===== config.mk =====
export PLATFORM = ihp-sg13g2
export DESIGN_NAME = demux_1x2_sched
export DESIGN_NICKNAME = d
export VERILOG_FILES = /design/src/rtl/demux_sched_pkg.sv /design/src/rtl/demux_out_slot.sv /design/src/rtl/demux_1x2_sched.sv
export SDC_FILE = /design/constraint.sdc
export NUM_CORES = 1
export LEC_CHECK = 0
export ABC_AREA = 0
export BUFFER_PORTS_ARGS = -buffer_cell sg13g2_buf_2
export CORE_AREA = 20 20 110 113
export DETAILED_ROUTE_END_ITERATION = 8
export DIE_AREA = 0 0 130 133
export GPL_TIMING_DRIVEN = 0
export MAX_ROUTING_LAYER = Metal4
export PLACE_DENSITY = 0.59
export SYNTH_ARGS = -nofsm -noshare
export SYNTH_HDL_FRONTEND = slang
export SYNTH_HIERARCHICAL = 1
export SYNTH_SLANG_ARGS = --single-unit
export TNS_END_PERCENT = 100

===== constraint.sdc =====
create_clock -name Clk -period 2.5 [get_ports Clk]
set_clock_uncertainty 0.2 [all_clocks]
set_input_delay 0.25 -clock Clk [delete_from_list [all_inputs] [get_ports Clk]]
set_output_delay 0.25 -clock Clk [all_outputs]
set_load 0.03 [all_outputs]

===== src/rtl/demux_sched_pkg.sv =====
// Shared types and constants for the 1:2 demux scheduler.
// The optional DEMUX_SCHED_STATS_EN build uses STATS_W for its per-channel drain counters.
package demux_sched_pkg;

    typedef enum logic {
        S_CH0 = 1'b0,
        S_CH1 = 1'b1
    } state_t;

    localparam logic MODE_RR  = 1'b0;
    localparam logic MODE_TAG = 1'b1;

    localparam int STATS_W = 16;

    function automatic state_t sel_to_state(input logic sel);
        return sel ? S_CH1 : S_CH0;
    endfunction

endpackage


===== src/rtl/demux_out_slot.sv =====
// One-entry valid/ready register slice feeding one demux output channel.
// A load while the slot drains replaces the old beat, giving one beat per cycle.
module demux_out_slot #(
    parameter int WIDTH = 8
) (
    input  logic             Clk,
    input  logic             Rst,
    input  logic             load,
    input  logic [WIDTH-1:0] data_in,
    output logic             Valid,
    input  logic             Ready,
    output logic [WIDTH-1:0] Data
);

    logic             valid_q;
    logic [WIDTH-1:0] data_q;

    always_ff @(posedge Clk) begin
        if (Rst) begin
            valid_q <= 1'b0;
            data_q  <= '0;
        end else if (load) begin
            valid_q <= 1'b1;
            data_q  <= data_in;
        end else if (valid_q && Ready) begin
            valid_q <= 1'b0;
        end
    end

    assign Valid = valid_q;
    assign Data  = data_q;

endmodule


===== src/rtl/demux_1x2_sched.sv =====
// 1:2 demux sequencer: burst round-robin or tag-directed steering into two output slots.
// Define DEMUX_SCHED_STATS_EN to add saturating per-channel drain counters Cnt0/Cnt1.
module demux_1x2_sched
    import demux_sched_pkg::*;
#(
    parameter int WIDTH = 8,
    parameter int BURST = 4
) (
    input  logic             Clk,
    input  logic             Rst,
    input  logic             Mode,
    input  logic [WIDTH-1:0] In_Data,
    input  logic             In_Dest,
    input  logic             In_Valid,
    output logic             In_Ready,
    output logic [WIDTH-1:0] Y0_Data,
    output logic             Y0_Valid,
    input  logic             Y0_Ready,
    output logic [WIDTH-1:0] Y1_Data,
    output logic             Y1_Valid,
    input  logic             Y1_Ready,
    output logic             Cur_Sel,
    output logic             Busy
`ifdef DEMUX_SCHED_STATS_EN
    ,
    output logic [STATS_W-1:0] Cnt0,
    output logic [STATS_W-1:0] Cnt1
`endif
);

    localparam logic [7:0] BURST_LAST = 8'(BURST - 1);

    state_t           state_q, state_d;
    logic [7:0]       cnt_q, cnt_d;
    logic             mode_q, mode_d;
    logic             mode_eff;
    logic             tgt;
    logic             accept;
    logic [1:0]       slot_full;
    logic [1:0]       slot_ready;
    logic [1:0]       slot_load;
    logic [WIDTH-1:0] slot_data [2];

    // At a burst boundary the live Mode input governs, so a pending mode change
    // applies to the very next beat; mid-burst the latched mode holds.
    assign mode_eff   = (cnt_q == '0) ? Mode : mode_q;
    assign tgt        = (mode_eff == MODE_TAG) ? In_Dest : (state_q == S_CH1);
    assign slot_ready = {Y1_Ready, Y0_Ready};
    assign In_Ready   = ~Rst & (~slot_full[tgt] | slot_ready[tgt]);
    assign accept     = In_Valid & In_Ready;

    genvar gi;
    generate
        for (gi = 0; gi < 2; gi++) begin : g_slot
            assign slot_load[gi] = accept & (tgt == 1'(gi));

            demux_out_slot #(.WIDTH(WIDTH)) u_slot (
                .Clk     (Clk),
                .Rst     (Rst),
                .load    (slot_load[gi]),
                .data_in (In_Data),
                .Valid   (slot_full[gi]),
                .Ready   (slot_ready[gi]),
                .Data    (slot_data[gi])
            );
        end
    endgenerate

    always_ff @(posedge Clk) begin
        if (Rst) begin
            state_q <= S_CH0;
            cnt_q   <= '0;
            mode_q  <= MODE_RR;
        end else begin
            state_q <= state_d;
            cnt_q   <= cnt_d;
            mode_q  <= mode_d;
        end
    end

    always_comb begin
        state_d = state_q;
        cnt_d   = cnt_q;
        mode_d  = mode_q;
        if (cnt_q == '0) begin
            mode_d = Mode;
        end
        if (accept) begin
            if (mode_eff == MODE_TAG) begin
                state_d = sel_to_state(In_Dest);
                cnt_d   = '0;
            end else if (cnt_q == BURST_LAST) begin
                cnt_d   = '0;
                state_d = (state_q == S_CH0) ? S_CH1 : S_CH0;
            end else begin
                cnt_d = cnt_q + 8'd1;
            end
        end
    end

    assign Y0_Data  = slot_data[0];
    assign Y1_Data  = slot_data[1];
    assign Y0_Valid = slot_full[0];
    assign Y1_Valid = slot_full[1];
    assign Cur_Sel  = (state_q == S_CH1);
    assign Busy     = (|slot_full) | (cnt_q != '0);

`ifdef DEMUX_SCHED_STATS_EN
    logic [STATS_W-1:0] stat_q [2];

    generate
        for (gi = 0; gi < 2; gi++) begin : g_stat
            always_ff @(posedge Clk) begin
                if (Rst) begin
                    stat_q[gi] <= '0;
                end else if (slot_full[gi] && slot_ready[gi] && (stat_q[gi] != '1)) begin
                    stat_q[gi] <= stat_q[gi] + 1'b1;
                end
            end
        end
    endgenerate

    assign Cnt0 = stat_q[0];
    assign Cnt1 = stat_q[1];
`endif

endmodule


# Yosys cells after proc, flatten, opt, wreduce, memory -nomap -nowiden
# Index checks and enable logic that the tools add are counted.
# Widths: inputs -> output; s select.
totals:
  input_bits: 15
  regBits: 28
  word_cells: 44
classes:
  bitwise: 9
  mux: 16
  n_eq_ne: 1
  addsub: 1
  order_cmp: 1
  reduce_logical: 9
ops:
  columns: ["operator", "count"]
  rows:
  - ["$mux 8", 2]
  - ["$mux 1", 14]
  - ["$add 8x1->8 const B", 1]
  - ["$eq 8x2->1 const B", 1]
  - ["$logic_not 8->1", 1]
  - ["$reduce_bool 8->1", 1]
  - ["$reduce_bool 2->1", 3]
  - ["$and 1x1->1", 4]
  - ["$not 1->1", 3]
  - ["$logic_and 1x1->1", 2]
  - ["$lt 1x2->1 const B", 1]
  - ["$or 1x1->1", 2]
  - ["$reduce_and 2->1", 1]
  - ["$reduce_or 2->1", 1]

# Longest topological paths before layout
# Gate-level depths: netlist of run 1.
logic_depth:
  word_depth: 11
  ltp_mapped: 9
  mapped_depth_nobuf: 8

# Hierarchy
# The synthesis of run 1 kept the hierarchy.
by_module_without_submodules:
  columns: ["mod", "cells_per_inst", "area_per_inst_um2", "instances"]
  rows:
  - ["demux_out_slot", 38, 704.0, 2]
  - ["demux_1x2_sched", 94, 1313.4, 1]

# Worst setup path before layout of run 1
# No wires, ideal clock.
synth_timing:
  path_type: "reg2reg"
  startpoint: "register cnt_q[5]"
  endpoint: "register g_slot[0].u_slot.data_q[4]"
  setup_time_ns: 0.121
  arrival_ns: 1.528
  slack_ns: 0.651
  required_time_ns: 2.179
  path_buffers: 2
  stages_incl_launch_ff: 10
  path_cell_list: "dfrbpq_1 -> nor4_2 -> a21o_1 -> and4_1 -> o21ai_1 -> buf_4 -> nor3_1 -> buf_8 -> nand2b_1 -> a21oi_2"
synth_via:
  elab_chain_cells: 10
  elab_cells_between_ends: 13
  classes_between: "6 x mux; 6 x bitwise; 1 x reduce/logical"
synth_rtl:
  columns: ["element", "line", "rtl"]
  rows:
  - ["from (decl)", "demux_1x2_sched.sv:34", "logic [7:0] cnt_q, cnt_d;"]
  - ["from (signal assigned)", "demux_1x2_sched.sv:76", "cnt_q <= cnt_d;"]
  - ["$logic_not 8->1 *", "demux_1x2_sched.sv:46", "assign mode_eff = (cnt_q == '0) ? Mode : mode_q;"]
  - ["$mux 1 *", null, null]
  - ["$mux 1 *", "demux_1x2_sched.sv:47", "assign tgt = (mode_eff == MODE_TAG) ? In_Dest : (state_q == S_CH1);"]
  - ["$mux 1 (not written as such) (2 in series)", "demux_1x2_sched.sv:49", "assign In_Ready = ~Rst & (~slot_full[tgt] | slot_ready[tgt]);"]
  - ["$not 1->1", "demux_1x2_sched.sv:49", null]
  - ["$or 1x1->1", "demux_1x2_sched.sv:49", null]
  - ["$and 1x1->1", "demux_1x2_sched.sv:49", null]
  - ["$and 1x1->1", "demux_1x2_sched.sv:50", "assign accept = In_Valid & In_Ready;"]
  - ["$and 1x1->1 *", "demux_1x2_sched.sv:55", "assign slot_load[gi] = accept & (tgt == 1'(gi));"]
  - ["via slot_load[0]", "demux_1x2_sched.sv:41", "logic [1:0] slot_load;"]
  - ["to (signal assigned)", "demux_out_slot.sv:24", "data_q <= data_in;"]
  - ["to (decl)", "demux_out_slot.sv:16", "logic [WIDTH-1:0] data_q;"]
# The timed path passes the listed nets; every way through them passes the cells marked *. The select of a mux whose other input is x is not followed.
# A chain may end at the register's enable or synchronous reset.

# Final worst setup path of run 1
# Ends and elaborated chain as after synthesis.

==> qor.yml, run 1 <==
clock_tree:
  numCtsBuffers: 5
  clk_latency_ns: 0.20
  cts_sinks: 28
  cts_root_buf: "buf_4"
  cts_buffer_depth: 2
  holdBufCountCts: 0
  path_clk_slew_ns: 0.05
  h-tree-depth: 2
  tritoncts: "done"
yosys:
  syn_inst: 170
  synth_seq_cells: 28
  ys_seq_area_share_pct: 50.4
  ys_warn_count: 5
  syn-cell-area_um2: 2720
  synth_comb_area_leader: "simple AND/OR/NAND/NOR gates"
  synth-xor-area-share_pct: 0
  synth_compound_area_share_pct: 15.0
  post_synth.cell_area_avg_um2: 16.0
  ys.flop_type: "dfrbpq_1"
  yosys.area.top_type: "dfrbpq_1"
  synth-simple-area-share_pct: 27.9
  synth_area_leaders: "dfrbpq_1, nand2b_1, a21oi_1"
  synthMuxAreaShare_pct: 0.667
  yosys.area.top_type_share_pct: 50.4
  yosysUniqueCellTypes: 30
run_status:
  status: "completed"
critical_path:
  cp_top_family: "simple AND/OR/NAND/NOR gates"
  crit_top_cell: "buf_1"
  cp-end-kind: "register"
  path_cells: "nor4_2 > a21o_1 > and4_1 > o21ai_1 > buf_4 > buf_1 > nor3_2 > buf_8 > buf_1 > nand2b_1 > a21oi_2"
  crit_buf_inv: 4
  critPathKind: "register to register"
  regToRegSetupSlack_ns: 0.23
  critPathMaxStageDelay_ns: 0.27
  cp.arrival_ns: 2.14
  crit_fanout: 8
  cp-start-kind: "register"
  worstPathRequired_ns: 2.38
  slowest_stage: "nor4_2"
timing:
  fin_crit_sh_pct: 90.7
  worstMarginPinSlew_ns: 0.365
  drv_slew: 0
  hold_viol_final: 0
  rsz0062_at_grt: "no"
  setup_tns_ns: 0
  setup_viol: 0
  drv_fanout: 0
  maxSlewHeadroom_pct: 85.4
  finalCriticalPeriod_ns: 2.27
  fmax_ghz: 0.441
final_layout:
  diodes: 0
  final_cell_area_um2: 3400
  area_growth_pct: 24.8
  finish.net_count: 265
  layout-drive-gt1-share_pct: 21.8
drt:
  drt_iter0_drc: 87
  via_per_inst: 5.29
  drc: 0
  drtAntennaViolNets: 0
  num_vias: 1313
  wire_per_inst_um: 22.5
  drt_pass1_iterations: 4
  routed_wl_um: 5570
floorplan:
  num_rows: 23
  die_h_um: 133
  die-area_um2: 17300
  io_pins: 36
  coreArea_um2: 7800
  start_util_pct: 34.9
  taps: 0
  fp.dieW_um: 130
worst_hold_path:
  holdCritPathClass: "primary input to register"
power_and_ir_drop:
  worst_ir_drop_vdd_mv: 2.75
  cellPowerDensity_nw_per_um2: 285
  pwr-share-seq_pct: 66.3
  p_leak_nw: 286
  intPower_mw: 0.773
  finalPower_mw: 0.969
  pwr-share-clk_pct: 17.3
  pwr-share-comb_pct: 16.4
  p_sw_mw: 0.196
  switching_share_pct: 20.2
placed_design:
  gp_congestion: 0.642
  dpl_cell_area_um2: 3280
  io_buffer_count: 35
  place_hpwl_um: 4330
grt:
  grt_pass1_vias: 1380
  antenna_found_initial: 0
  grt_max_degree: 9
  grt_overflow: 0
  track_usage_pct: 6.38
  grt_pass1_wl_um: 8530
flow_run:
  maxCapViolCount: 0
-- final cells by class --
type	instances	area (um^2)
fill	498	4410
clock buffer	5	72.6
inverter	13	72.6
sequential	28	1370
tie	28	203
timing repair buffer	48	414
multi-input combinational	122	1190
buffer	4	68.9
-- Yosys cell counts, drive strengths merged, types with 2 or more instances --
cell,n
a21o,3
a21oi,22
a22oi,5
and2,3
and4,2
buf,4
dfrbpq,28
inv,13
nand2,23
nand2b,23
nand3,6
nand3b,3
nand4,3
nor2,4
nor3,5
nor4,4
o21ai,10
tiehi,3
-- metrics by stage --
stage,instances,utilization (%),hold WS [ns],worst slack [ns]
global route,248,43.5,0.0167,0.0416
finish,248,43.5,0.0319,0.234
floorplan,195,-,0.0999,0.651
global placement,230,41.3,0.0937,0.206
CTS,243,43.0,0.0230,0.0175
detailed placement,238,42.0,0.0950,-0.216
-- cell families after synthesis --
group / after synthesis
other cells: 3
simple gates: 80
flops: 28
mux: 1
buf+inv: 17
compound gates: 41
-- tightest hold or removal path: stages --
cell and delay (ns):
buf_2 0.06, nand2_1 0.04, a21oi_1 0.05
-- layer usage --
layer / part of all wire (%) / vias up / global-route usage (%) / routed length, um
Metal1: - / 734 / - / -
Metal2: 53 / 569 / 11.1 / 2970
Metal5: 0 / - / - / 0
Metal4: 1.3 / 0 / 0 / 75
Metal3: 45 / 10 / 7.55 / 2530
-- placed cells by master (no fill, tap or decap), types with 4 or more instances in the layout --
cell	instances
a21oi_1	20
a22oi_1	5
buf_1	13
buf_2	36
buf_4	6
dfrbpq_1	28
inv_1	12
nand2_1	22
nand2b_1	23
nand3_1	6
nor2_1	4
nor3_1	4
o21ai_1	10
tiehi	28
-- registers in the layout, summed over array words and instances (netlist names) --
name and count:
g_slot.u_slot/Data 16, Cur_Sel 1, cnt_q 8, mode_q 1
g_slot.u_slot/Valid 2
-- power groups by stage --
stage	clock network, mW	logic, mW	registers [mW]
6_report	0.168	0.159	0.643
5_1_grt	0.190	0.174	0.644
4_1_cts	0.177	0.155	0.642
3_5_place_dp	0	0.154	0.652
3_3_place_gp	0	0.149	0.651
2_1_floorplan	0	0.0879	0.664
-- repair_timing --
item                       4_1_cts  5_1_grt
gates resized for setup          1        0
pin swaps                        0        2
setup buffers                    0        5
cloned                           0        0
setup endpoints to repair        7        7
-- worst paths after layout --
check	depth (start not counted)	from	to
worst min-delay path	3	In_Data[6]	g_slot[1].u_slot/Data[6]$_SDFFE_PP0P_
worst min register to register	2	g_slot[0].u_slot/Data[6]$_SDFFE_PP0P_	g_slot[0].u_slot/Data[6]$_SDFFE_PP0P_
worst max-delay path	11	cnt_q[5]$_SDFFE_PP0P_	g_slot[0].u_slot/Data[4]$_SDFFE_PP0P_
worst max register to register	11	cnt_q[5]$_SDFFE_PP0P_	g_slot[0].u_slot/Data[4]$_SDFFE_PP0P_
(Power assumes the default switching activity.)
==> run 2: changes to the inputs <==
- ABC_AREA: 0 -> 1
- CORE_AREA: 20 20 110 113 -> 20 20 114 117
- DIE_AREA: 0 0 130 133 -> 0 0 134 137
==> qor.yml, run 2 <==
run_status:
  status: "completed"
floorplan:
  io_pins: 36  # unchanged
  num_rows: 24  # +4.3%
  fp.dieW_um: 134  # +3.1%
  die_h_um: 137  # +3.0%
  coreArea_um2: 8490  # +8.8%
  die-area_um2: 18400  # +6.2%
  start_util_pct: 35.3  # +0.38 points
  taps: 0  # unchanged
final_layout:
  instances_no_fill: 254  # +2.4%
  fin_util_pct: 43.1  # -0.47 points
  finish.net_count: 271  # +2.3%
  layout-drive-gt1-share_pct: 44.9  # +23 points
  largest_register_ff_count: 16  # unchanged
  final_common_cell: "buf_2"
  final_cell_area_um2: 3660  # +7.6%
  n_fill_cell: 536  # +7.6%
  final-seq-area_um2: 1370  # unchanged
  multi_input_area_um2: 1310  # +9.4%
  diodes: 0  # unchanged
  final_cell_mix: "buf_2, nor2_2, dfrbpq_1, tiehi, nand2_1"
  area_growth_pct: 22.1
critical_path:
  crit_top_cell: "nand2_2"
  critPathKind: "register to register"
  worstPathRequired_ns: 2.37  # about the same
  cp-start-kind: "register"
  crit_fanout: 8  # unchanged
  path_cells: "nor2_2 > nand2_2 > nor2b_2 > nand3_1 > nand2_2 > nand2_2 > nand2_2 > nor2b_2 > nor3_2 > inv_2 > buf_1 > nor2_2 > buf_16 > buf_4 > inv_16 > buf_2 > nor2_2 > nor3_2"
  cp.arrival_ns: 2.14  # about the same
  cp-end-kind: "register"
  slowest_stage: "dfrbpq_1"
  critPathMaxStageDelay_ns: 0.22  # -0.05 ns
drt:
  via_per_inst: 4.78  # -9.6%
  drtAntennaViolNets: 0  # unchanged
  drt_pass1_iterations: 4  # unchanged
  drc: 0  # unchanged
  routed_wl_um: 5140  # -7.7%
  wire_per_inst_um: 20.2  # -9.9%
  num_vias: 1215  # -7.5%
  drt_iter0_drc: 28  # -68%
clock_tree:
  h-tree-depth: 2  # unchanged
  clk_latency_ns: 0.20  # about the same
  cts_buffer_depth: 2  # unchanged
  cts_root_buf: "buf_4"
  path_clk_slew_ns: 0.05  # about the same
  numCtsBuffers: 5  # unchanged
  tritoncts: "done"
  cts_setup_buffers: 0  # unchanged
  cts_sinks: 28  # unchanged
grt:
  antenna_found_initial: 0  # unchanged
  grt_overflow: 0  # unchanged
  grt_pass1_vias: 1329  # -3.7%
  grt_pass1_wl_um: 8050  # -5.7%
  grt_max_degree: 9  # unchanged
  track_usage_pct: 5.53  # -0.84 points
placed_design:
  dpl_cell_area_um2: 3560  # +8.5%
  dp.cells: 249  # +4.6%
  io_buffer_count: 35  # unchanged
  place_hpwl_um: 4190  # -3.1%
  gp_congestion: 0.610  # -5.0%
yosys:
  ys_seq_area_share_pct: 45.8  # -4.6 points
  ys_warn_count: 5  # unchanged
  syn_inst: 180  # +5.9%
  synth_area_leaders: "dfrbpq_1, nor2_2, nor3_2"
  yosys.area.top_type: "dfrbpq_1"
  yosysUniqueCellTypes: 23  # -23%
  yosys.area.top_type_share_pct: 45.8  # -4.6 points
  yosysMostFrequentCell: "nor2_2"
  ys.flop_type: "dfrbpq_1"
  synth_seq_cells: 28  # unchanged
  synth_common_cells: "nor2_2, dfrbpq_1, nand2_1"
  syn-cell-area_um2: 2990  # +10%
  post_synth.cell_area_avg_um2: 16.6  # +3.9%
power_and_ir_drop:
  finalPower_mw: 0.999  # +3.1%
  cellPowerDensity_nw_per_um2: 273  # -4.2%
  worst_ir_drop_vdd_mv: 1.98  # -28%
  p_leak_nw: 320  # +12%
timing:
  setup_viol: 0  # unchanged
  worstMarginPinSlew_ns: 0.250  # -0.115 ns
  fmax_ghz: 0.441  # about the same
  maxSlewHeadroom_pct: 90.0  # +4.6 points
  hold_viol_final: 0  # unchanged
  drv_fanout: 0  # unchanged
  rsz0062_at_grt: "no"
  whs_ns: 0.0434  # +0.0115 ns
  finalCriticalPeriod_ns: 2.27  # -0.00116 ns
  fin_crit_sh_pct: 90.6  # about the same
  drv_slew: 0  # unchanged
worst_hold_path:
  holdCritPathClass: "primary input to register"
flow_run:
  maxCapViolCount: 0  # unchanged
==> run 2: cell count changes after synthesis, sizes merged, moves of 3 or more <==
cell    change
nand2       +4
nor2       +43
o21ai       -7
a21oi       -9
a21o        -3
nor3       +16
nor2b       +5
a22oi       -5
nand2b     -23
nor4        -4
inv         +5
==> run 2: layout make-up <==
type / instances / area share, %
plain buffers: 5 / 3.92
clock buffers: 5 / 1.99
inverters: 18 / 4.32
multi-input cells: 126 / 35.7
flip-flops and latches: 28 / 37.5
tie cells: 28 / 5.56
repair buffers: 44 / 11.0
==> run 2: path summary, 6_finish.rpt <==
kind / from / end / slack [ns] / cells after the start
max: cnt_q[2]$_SDFFE_PP0P_ / g_slot[1].u_slot/Data[0]$_SDFFE_PP0P_ / 0.23 / 18
min: In_Data[0] / g_slot[0].u_slot/Data[0]$_SDFFE_PP0P_ / 0.04 / 3
max reg2reg: cnt_q[2]$_SDFFE_PP0P_ / g_slot[1].u_slot/Data[0]$_SDFFE_PP0P_ / 0.23 / 18
min reg2reg: cnt_q[6]$_SDFFE_PP0P_ / cnt_q[6]$_SDFFE_PP0P_ / 0.11 / 2
==> run 2: logic make-up (layout without fill, tap and decap cells) <==
group | count (synthesis) | count (layout) | share of synthesized area, %
AO/OA/AOI/OAI | 16 | 16 | 4.85
XOR/XNOR | 1 | 1 | 0.485
buffers and inverters | 23 | 72 | 10.1
flip-flops | 28 | 28 | 45.8
other | 3 | 28 | 0.727
AND/OR/NAND/NOR | 109 | 109 | 38.1
==> run 2: metrics by stage <==
step                      setup WS (ns)  TNS (ns)
after CTS                        0.0127         0
after global routing             0.0552         0
after global placement            0.607         0
final                             0.235         0
after floorplan                   0.824         0
after detailed placement         -0.110     -1.34
==> run 2: per-layer routing <==
layer   GRT usage (%)  wire length [um]
Metal2           9.71              2770
Metal3           6.59              2370
Metal4              0                 5
Metal5              -                 0
==> run 2: what timing repair did <==
item | CTS | global route
hold buffers | 0 | 0
setup endpoints to repair | 16 | 16
pin swaps | 0 | 0
resized for setup | 2 | 6
==> run 2: report_power, final <==
| part | internal, mW | switching (mW) | total [mW] |
|---|---|---|---|
| sequential | 0.640 | 0.0111 | 0.651 |
| combinational | 0.0746 | 0.106 | 0.181 |
| clock | 0.0741 | 0.0932 | 0.168 |
| total | 0.788 | 0.210 | 0.999 |
==> run 2: worst max-delay path: cells and delay by family (launching register included) <==
family                 cells  cell delay, ns
flip-flops                 1            0.22
buffers and inverters      6            0.65
AND/OR/NAND/NOR           12            1.06
==> run 3: changes to the inputs <==
- CTS_CLUSTER_DIAMETER: unset -> 120
- clock period: 2.5 -> 2.8 ns (I/O delays scaled with it)
==> qor.yml, run 3 (same netlist as run 2, synthesis figures left out) <==
timing:
  setup_viol: 0  # unchanged
  hold_viol_final: 0  # unchanged
  drv_slew: 0  # unchanged
  rsz0062_at_grt: "no"
  maxSlewHeadroom_pct: 90.0  # about the same
  worstMarginPinSlew_ns: 0.251  # +0.00121 ns
  drv_fanout: 0  # unchanged
  finalCriticalPeriod_ns: 2.45  # +0.180 ns
  setup_tns_ns: 0  # unchanged
  fmax_ghz: 0.409  # -7.4%
  fin_crit_sh_pct: 87.3  # -3.3 points
drt:
  num_vias: 1212  # -0.25%
  drt_pass1_iterations: 4  # unchanged
  via_per_inst: 4.77  # -0.25%
  drc: 0  # unchanged
  wire_per_inst_um: 20.1  # -0.45%
  drt_iter0_drc: 26  # -7.1%
  routed_wl_um: 5120  # -0.45%
  drtAntennaViolNets: 0  # unchanged
worst_hold_path:
  holdCritPathClass: "primary input to register"
  hold-path-cell-count: 3  # unchanged
clock_tree:
  tritoncts: "done"
  cts_setup_buffers: 0  # unchanged
  h-tree-depth: 2  # unchanged
  path_clk_slew_ns: 0.05  # about the same
  clk_latency_ns: 0.20  # about the same
  numCtsBuffers: 5  # unchanged
  cts_sinks: 28  # unchanged
  cts_root_buf: "buf_4"
  cts_buffer_depth: 2  # unchanged
final_layout:
  layout-drive-gt1-share_pct: 43.3  # -1.6 points
  final_cell_mix: "buf_2, nor2_2, dfrbpq_1, tiehi, nand2_1"
  largest_register_ff_count: 16  # unchanged
  diodes: 0  # unchanged
  final_cell_area_um2: 3630  # -0.60%
  area_growth_pct: 21.4
  finish.net_count: 271  # unchanged
  final_common_cell: "buf_2"
critical_path:
  reg2reg_depth: 18  # unchanged
  cp-start-kind: "register"
  cp-end-kind: "register"
  critPathKind: "register to register"
  critPathMaxStageDelay_ns: 0.22  # about the same
  crit_fanout: 8  # unchanged
  worstPathRequired_ns: 2.67  # +0.30 ns
  slowest_stage: "dfrbpq_1"
  crit_top_cell: "nand2_2"
  path_cells: "nor2_2 > nand2_2 > nor2b_2 > nand3_1 > nand2_2 > nand2_2 > nand2_2 > nor2b_2 > nor3_2 > inv_2 > buf_1 > nor2_1 > buf_16 > buf_2 > inv_16 > buf_1 > nor2_2 > nor3_2"
  cp.arrival_ns: 2.32  # +0.18 ns
grt:
  grt_pass1_vias: 1329  # unchanged
  antenna_found_initial: 0  # unchanged
  grt_max_degree: 9  # unchanged
  grt_pass1_wl_um: 8050  # unchanged
  grt_overflow: 0  # unchanged
  track_usage_pct: 5.53  # unchanged
floorplan:
  start_util_pct: 35.3  # unchanged
  die_h_um: 137  # unchanged
  taps: 0  # unchanged
  io_pins: 36  # unchanged
  num_rows: 24  # unchanged
  fp.dieW_um: 134  # unchanged
  die-area_um2: 18400  # unchanged
  coreArea_um2: 8490  # unchanged
power_and_ir_drop:
  p_leak_nw: 320  # about the same
  cellPowerDensity_nw_per_um2: 245  # -10%
  worst_ir_drop_vdd_mv: 1.77  # -11%
placed_design:
  io_buffer_count: 35  # unchanged
  place_hpwl_um: 4190  # unchanged
  dpl_cell_area_um2: 3560  # unchanged
  gp_congestion: 0.610  # unchanged
run_status:
  status: "completed"
flow_run:
  maxCapViolCount: 0  # unchanged
==> run 3: cell count changes in the layout (fill, tap and decap cells not counted) <==
cell / delta
nor2b_1: +1
nor2_2: -1
nor2_1: +1
buf_1: +2
nor2b_2: -1
buf_4: -2
==> run 3: critical path, delay by kind of cell, from the launching register on <==
family,cells,cell delay [ns]
AND/OR/NAND/NOR,12,1.13
flip-flops,1,0.22
buffers and inverters,6,0.77
==> run 3: stage by stage <==
step / worst slack [ns] / util, % / std cells / total power [mW] / hold WS [ns]
after floorplan: 1.12 / - / 205 / 0.701 / 0.0761
after CTS: 0.160 / 42.8 / 254 / 0.902 / 0.0629
after detailed placement: 0.190 / 41.9 / 249 / 0.752 / 0.0926
after global placement: 0.907 / 41.1 / 240 / 0.746 / 0.0948
final: 0.355 / 42.8 / 254 / 0.889 / 0.0730
after global routing: 0.123 / 42.8 / 254 / 0.928 / 0.0593
==> run 3: layout make-up <==
type,instances,area (um^2)
inverter,18,158
sequential,28,1370
tie,28,203
multi-input combinational,126,1300
timing repair buffer,44,386
clock buffer,5,72.6
buffer,5,143
fill,539,4860
==> run 3: worst paths after layout <==
kind | from | end | slack (ns)
max | cnt_q[2]$_SDFFE_PP0P_ | g_slot[1].u_slot/Data[0]$_SDFFE_PP0P_ | 0.35
max reg2reg | cnt_q[2]$_SDFFE_PP0P_ | g_slot[1].u_slot/Data[0]$_SDFFE_PP0P_ | 0.35
min | In_Data[0] | g_slot[0].u_slot/Data[0]$_SDFFE_PP0P_ | 0.07
min reg2reg | cnt_q[6]$_SDFFE_PP0P_ | cnt_q[6]$_SDFFE_PP0P_ | 0.11
==> run 3: power by group <==
| group | switching, mW | internal (mW) | total (mW) |
|---|---|---|---|
| clock | 0.0827 | 0.0662 | 0.149 |
| sequential | 0.00991 | 0.571 | 0.581 |
| combinational | 0.0940 | 0.0647 | 0.159 |
==> run 3: layer usage <==
metal | part of all wire [%] | up-vias | routed length, um | track usage (%)
Metal3 | 45 | 2 | 2320 | 6.59
Metal2 | 54 | 496 | 2790 | 9.71
Metal4 | 0.098 | 0 | 5 | 0
Metal1 | - | 714 | - | -
Metal5 | 0 | - | 0 | -
==> run 3: repair_timing <==
action	in CTS	in global routing
resized for setup	0	2
endpoints found under the setup margin	0	9
hold buffers	0	0
hold endpoints to repair	0	0
